--- config.mk ---
export PLATFORM = ihp-sg13g2
export DESIGN_NAME = lcd_score_sched
export DESIGN_NICKNAME = d
export VERILOG_FILES = /design/src/rtl/lcd_score_sched.sv
export SDC_FILE = /design/constraint.sdc
export NUM_CORES = 1
export LEC_CHECK = 0
export ABC_AREA = 0
export BUFFER_PORTS_ARGS = -buffer_cell sg13g2_buf_4
export CAP_MARGIN = 10
export CORE_AREA = 17 17 117 120
export CTS_BUF_LIST = sg13g2_buf_8 sg13g2_buf_16
export DETAILED_ROUTE_END_ITERATION = 10
export DIE_AREA = 0 0 134 137
export HOLD_SLACK_MARGIN = 0.08
export PLACE_DENSITY = 0.79
export SLEW_MARGIN = 20
export SYNTH_ARGS = -nofsm -noshare
export SYNTH_HDL_FRONTEND = slang
export SYNTH_SLANG_ARGS = --single-unit
--- constraint.sdc ---
create_clock -name CLK -period 1.5 [get_ports CLK]
set_input_delay 0.3 -clock CLK [delete_from_list [all_inputs] [get_ports CLK]]
set_output_delay 0.3 -clock CLK [all_outputs]
set_load 0.01 [all_outputs]
--- src/rtl/lcd_score_sched.sv ---
// lcd_score_sched: sole writer of an LCD character FIFO that draws two team
// scores. After reset it paints the static labels "A:" (line 1) and "B:"
// (line 2), then redraws a two-digit score field whenever a team reports a
// change. Every FIFO word is followed by at least GAP cycles with no write.
//
// Ports
//   CLK        block clock, also the FIFO write clock
//   RST        synchronous reset, active low
//   REQ_A/B    single-cycle "score changed" pulses
//   SCORE_A/B  7-bit binary scores, sampled when the frame is granted
//   LCD_WR_EN  one-cycle FIFO write strobe
//   LCD_DATA   FIFO word: bit 8 = RS (1 char, 0 command), bits 7:0 = byte
//   BUSY       high whenever the scheduler is not idle
module lcd_score_sched #(
  parameter int unsigned GAP   = 200,
  parameter logic [6:0]  POS_A = 7'h03,
  parameter logic [6:0]  POS_B = 7'h43
) (
  input  logic       CLK,
  input  logic       RST,
  input  logic       REQ_A,
  input  logic       REQ_B,
  input  logic [6:0] SCORE_A,
  input  logic [6:0] SCORE_B,
  output logic       LCD_WR_EN,
  output logic [8:0] LCD_DATA,
  output logic       BUSY
);

  typedef enum logic [1:0] {
    S_INIT = 2'd0,
    S_IDLE = 2'd1,
    S_SEND = 2'd2,
    S_GAP  = 2'd3
  } state_t;

  localparam logic        GAP_ZERO = (GAP == 0);
  // The gap counter runs GAP-1 .. 0, so the GAP state lasts exactly GAP cycles.
  localparam logic [11:0] GAP_M1   = (GAP == 0) ? 12'd0 : 12'(GAP - 1);
  localparam logic        TEAM_A   = 1'b0;
  localparam logic        TEAM_B   = 1'b1;

  function automatic logic [8:0] init_word(input logic [2:0] idx);
    logic [8:0] w;
    case (idx)
      3'd0:    w = 9'h080;
      3'd1:    w = 9'h141;
      3'd2:    w = 9'h13A;
      3'd3:    w = 9'h0C0;
      3'd4:    w = 9'h142;
      3'd5:    w = 9'h13A;
      default: w = 9'h000;
    endcase
    return w;
  endfunction

  // Value is already saturated to 0..99 when it is latched.
  function automatic logic [8:0] frame_word(input logic [2:0] idx, input logic team,
                                            input logic [6:0] val);
    logic [6:0] tens;
    logic [6:0] units;
    logic [8:0] w;
    tens  = val / 7'd10;
    units = val - (tens * 7'd10);
    case (idx)
      3'd0:    w = {2'b01, ((team == TEAM_B) ? POS_B : POS_A)};
      3'd1:    w = (tens == 7'd0) ? 9'h120 : (9'h130 + {5'd0, tens[3:0]});
      3'd2:    w = 9'h130 + {5'd0, units[3:0]};
      default: w = 9'h000;
    endcase
    return w;
  endfunction

  function automatic logic [6:0] sat99(input logic [6:0] v);
    return (v > 7'd99) ? 7'd99 : v;
  endfunction

  state_t     state_q, state_d;
  logic [2:0] word_q, word_d;
  logic       init_q, init_d;
  logic       team_q, team_d;
  logic [6:0] val_q, val_d;
  logic [11:0] cnt_q, cnt_d;
  logic       pend_a_q, pend_a_d;
  logic       pend_b_q, pend_b_d;
  logic       last_q, last_d;
  logic       wr_en_q, wr_en_d;
  logic [8:0] data_q, data_d;
  logic       busy_q, busy_d;

  logic       adv_s;
  logic       last_word_s;
  logic       eff_pa_s;
  logic       eff_pb_s;
  logic       grant_now_s;
  logic       gnt_team_s;
  logic [2:0] nxt_word_s;

  // Grant arbitration: decision point is IDLE or the end of the last gap of a frame.
  always_comb begin
    nxt_word_s  = word_q + 3'd1;
    last_word_s = init_q ? (word_q == 3'd5) : (word_q == 3'd2);
    adv_s       = ((state_q == S_SEND) && GAP_ZERO) ||
                  ((state_q == S_GAP) && (cnt_q == 12'd0));
    // Finishing the label sequence makes both score fields pending.
    eff_pa_s    = pend_a_q | (adv_s & last_word_s & init_q);
    eff_pb_s    = pend_b_q | (adv_s & last_word_s & init_q);
    if (eff_pa_s && eff_pb_s) begin
      gnt_team_s = ~last_q;
    end else begin
      gnt_team_s = eff_pb_s ? TEAM_B : TEAM_A;
    end
    grant_now_s = (eff_pa_s | eff_pb_s) &&
                  ((state_q == S_IDLE) || (adv_s && last_word_s));
  end

  // Next-state, next-word and output register inputs.
  always_comb begin
    state_d = state_q;
    word_d  = word_q;
    init_d  = init_q;
    team_d  = team_q;
    val_d   = val_q;
    cnt_d   = cnt_q;
    last_d  = last_q;
    wr_en_d = 1'b0;
    data_d  = data_q;
    if (grant_now_s) begin
      state_d = S_SEND;
      wr_en_d = 1'b1;
      data_d  = frame_word(3'd0, gnt_team_s, 7'd0);
      word_d  = 3'd0;
      init_d  = 1'b0;
      team_d  = gnt_team_s;
      last_d  = gnt_team_s;
      val_d   = sat99((gnt_team_s == TEAM_B) ? SCORE_B : SCORE_A);
    end else if (adv_s && !last_word_s) begin
      state_d = S_SEND;
      wr_en_d = 1'b1;
      word_d  = nxt_word_s;
      data_d  = init_q ? init_word(nxt_word_s) : frame_word(nxt_word_s, team_q, val_q);
    end else if (adv_s) begin
      state_d = S_IDLE;
      init_d  = 1'b0;
    end else begin
      case (state_q)
        S_INIT: begin
          state_d = S_SEND;
          wr_en_d = 1'b1;
          init_d  = 1'b1;
          data_d  = init_word(word_q);
        end
        S_SEND: begin
          state_d = S_GAP;
          cnt_d   = GAP_M1;
        end
        S_GAP:   cnt_d   = cnt_q - 12'd1;
        S_IDLE:  state_d = S_IDLE;
        default: state_d = S_INIT;
      endcase
    end
  end

  // Pending flags: a request at the same edge as a grant clear wins.
  always_comb begin
    pend_a_d = REQ_A | (eff_pa_s & ~(grant_now_s & (gnt_team_s == TEAM_A)));
    pend_b_d = REQ_B | (eff_pb_s & ~(grant_now_s & (gnt_team_s == TEAM_B)));
    busy_d   = (state_d != S_IDLE);
  end

  // State and output registers with synchronous active-low reset.
  always_ff @(posedge CLK) begin
    if (!RST) begin
      state_q  <= S_INIT;
      word_q   <= 3'd0;
      init_q   <= 1'b1;
      team_q   <= TEAM_A;
      val_q    <= 7'd0;
      cnt_q    <= 12'd0;
      pend_a_q <= 1'b0;
      pend_b_q <= 1'b0;
      last_q   <= TEAM_B;
      wr_en_q  <= 1'b0;
      data_q   <= 9'h000;
      busy_q   <= 1'b1;
    end else begin
      state_q  <= state_d;
      word_q   <= word_d;
      init_q   <= init_d;
      team_q   <= team_d;
      val_q    <= val_d;
      cnt_q    <= cnt_d;
      pend_a_q <= pend_a_d;
      pend_b_q <= pend_b_d;
      last_q   <= last_d;
      wr_en_q  <= wr_en_d;
      data_q   <= data_d;
      busy_q   <= busy_d;
    end
  end

  assign LCD_WR_EN = wr_en_q;
  assign LCD_DATA  = data_q;
  assign BUSY      = busy_q;

endmodule

==> out/results.tsv <==
stage	metric	value	unit
run_status	status	finished with violations	
run_status	failing checks	setup timing	
global_routing	GRT Util Overall	8.55	%
worst_setup_path	Worst Path Required	1520	ps
global_routing	global-route wire length before repair	18200	µm
synth	mean post-synth cell area	13.5	µm²
routing	Total Wirelength	11600	µm
placement	RePlAce Congestion	0.530	
clock_tree	# clock sinks	40	
worst_setup_path	Crit. End Element	register	
synth	number of distinct library cells after synthesis	37	
worst_setup_path	R2R depth	8	
timing	Final Max Tran Viols	0	
min_path	Hold EP	cnt_q[11]$_SDFFE_PN0P_	
min_path	Hold Path Origin	cnt_q[11]$_SDFFE_PN0P_	
synth	post-synthesis sequential area ratio	36.8	%
synth	synthesized flop and latch total	40	
global_routing	vias in the first global route	3123	
cells_and_area	number of diodes	0	
floorplanning	core area	9770	µm²
synth	share of the synthesized area in the top cell type	36.8	%
worst_setup_path	kind of critical path	register to register	
clock_tree	CTS H-tree lvls	3	
timing	final setup TNS	-78.2	ps
timing	final setup fails	9	
timing	unrepaired setup endpoints after global routing	true	
floorplanning	Ports	29	
timing	clock skew	3.70	ps
worst_setup_path	crit path cell chain	or4_1 -> nor4_2 -> a21oi_2 -> buf_2 -> a21oi_2 -> buf_2 -> o21ai_1 -> a221oi_1	
placement	Detailed Place HPWL	8930	µm
timing	setup ws final	-20.4	ps
global_routing	pin count of the biggest net entering global routing	9	
worst_setup_path	crit path max fanout	4	
cells_and_area	synth-to-layout area growth	29.0	%
timing	pins over their fanout limit	0	
synth	Top FF cell, synth	dfrbpq_1	
cells_and_area	fillcell total	498	
cells_and_area	Nets	559	
synth	cells after synthesis	395	
floorplanning	Die Ht	137	µm
clock_tree	CTS tree	done	
routing	Metal4 WL	819	µm
worst_setup_path	R2R Setup Slk	-20	ps
floorplanning	Rows	26	
routing	vias per std cell	6.14	
floorplanning	die width	134	µm
timing	Worst slew margin	90.4	%
synth	leading area contributor after synthesis	dfrbpq_1	
routing	post-route antenna net violation count	0	
timing	Hold Violations, Final	0	
timing	Least-Margin Pin Slew	240	ps
worst_setup_path	Worst EP arrival	1540	ps
placement	Placed Area	6330	µm²
worst_setup_path	R2R Path End	val_q[0]$_SDFFE_PN0P_	
placement	I/O Buffers	28	
cells_and_area	Design Area, Final	6870	µm²
cells_and_area	fraction of layout cells with a size suffix above 1	15.4	%
routing	initial DRC count	291	
floorplanning	Starting Density	54.5	%
global_routing	grt total ovfl	0	
clock_tree	CTS root buffer	buf_8	
clock_tree	Clock Pin Slew Worst Setup and Hold Paths	30	ps
synth	synth cell count leaders	o21ai_1, nor2_1, dfrbpq_1	
routing	DRC	0	
worst_setup_path	CP startpoint kind	register	
global_routing	initial antenna violation count	0	
clock_tree	worst-skew pair later-pin latency	170	ps
timing	Peak Freq	658	MHz
min_path	worst min-delay path class	register to register	
worst_setup_path	CP delay by family, top	simple AND/OR/NAND/NOR gates	
power	maximum vdd drop	6.82	mV
synth	Ys Warns	1	
min_path	hold-critical path depth	2	
worst_setup_path	Buffers & Inverters on Critical Path	2	
clock_tree	maximum clock path buffer count	2	
clock_tree	Hold Buf Count CTS	0	
floorplanning	tap cells	0	
timing	crit path time final	1520	ps
routing	total number of vias	3309	
routing	WL Metal2	5670	µm
worst_setup_path	Reg-to-Reg Start	cnt_q[1]$_SDFFE_PN0P_	
routing	drt pass-1 iters	4	
power	PD cells	397	nW/µm²
synth	top-count cell post-synth	o21ai_1	
synth	Area contributors post-synth	dfrbpq_1, o21ai_1, nor2_1	
clock_tree	CTS Buf Count	9	
synth	Synth Cell Area	5320	µm²
power	Leakage	218	nW
routing	Metal3 wire length	5100	µm
floorplanning	Die Area	18400	µm²
worst_setup_path	CP max-delay cell	or4_1	
routing	Avg WL per Cell	21.5	µm
run	max-cap viol count	0	
timing	Tcrit/Tclk final	101	%
worst_setup_path	CP peak stage delay	270	ps
[placed cells by master (no fill, tap or decap), drive strengths merged]
master    n
nand2b   24
nand3    17
xor2      2
a22oi     6
and4      2
tiehi    40
o21ai    49
and2      8
xnor2     3
mux2      8
a21o      5
a21oi    34
dfrbpq   40
nand2    31
or4       3
nor3     19
nand4     2
or3       4
nor2     48
and3      5
nand3b   10
or2       3
nor4      6
nor2b    11
buf     130
a221oi   15
inv      14
[final cells by class]
type                    count  area, µm²  share of cell area (%)
multi-input cells         315       3180                    46.2
repair buffers            121       1150                    16.8
flip-flops and latches     40       1960                    28.5
tie cells                  40        290                    4.23
clock buffers               9        212                    3.09
inverters                  14       78.0                    1.14
[state kept, by name, summed over array words and instances, names as in the netlist]
name and cells:
pend_b_q 1, LCD_WR_EN 1, last_q 1, word_q 3, pend_a_q 1, val_q 7
LCD_DATA 9, init_q 1, cnt_q 12, state_q 2, team_q 1, BUSY 1
[what timing repair did]
action	in CTS	in global routing
pin swaps	2	18
setup buffers	4	21
endpoints found under the setup margin	9	29
gates resized for setup	0	30
cloned	0	0
[power by group]
group | internal, W | switching, W
logic | 0.000224 | 0.000263
registers | 0.00150 | 0.0000283
clock network | 0.000440 | 0.000267
[how the worst max path moves through the flow]
stage	slack (ps)	from	cells after the start	end
after floorplan	0.2	cnt_q[8]$_SDFFE_PN0P_	8	val_q[2]$_SDFFE_PN0P_
after global placement	30	cnt_q[11]$_SDFFE_PN0P_	8	pend_a_q$_SDFF_PN0_
after detailed placement	-40	cnt_q[11]$_SDFFE_PN0P_	8	pend_a_q$_SDFF_PN0_
after CTS	0.7	cnt_q[11]$_SDFFE_PN0P_	8	val_q[0]$_SDFFE_PN0P_
after global routing	-120	cnt_q[1]$_SDFFE_PN0P_	8	val_q[0]$_SDFFE_PN0P_
final	-20	cnt_q[1]$_SDFFE_PN0P_	8	val_q[0]$_SDFFE_PN0P_
[through the flow]
step | hold slack, ps | setup slack [ps] | instances | util [%] | power [W]
detailed placement | 260 | -41.6 | 505 | 64.8 | 0.00197
floorplan | 248 | 0.183 | 434 | - | 0.00181
finish | 267 | -20.4 | 539 | 70.3 | 0.00273
global route | 279 | -124 | 539 | 70.3 | 0.00284
CTS | 267 | 0.726 | 518 | 67.3 | 0.00269
global placement | 257 | 28.1 | 505 | 64.8 | 0.00196
[tightest hold or removal path, stage by stage (launching register included)]
cell      delay, ps
dfrbpq_1        170
nand2_1          30
a21oi_1          30
[per-layer routing]
metal   GRT usage, %  part of all wire, %
Metal2          20.8                   49
Metal3          13.8                   44
Metal4         0.346                  7.1
Metal5             0                    0
[cell families after synthesis]
logic type | synth area share (%)
and+or+nand+nor | 32.9
DFF | 36.8
xor gates and xnor gates | 1.36
AOI/OAI and AO/OA | 21.0
buffers and inverters | 5.08
muxes | 2.73
other | 0.136
Power figures use the tool's default switching activity.
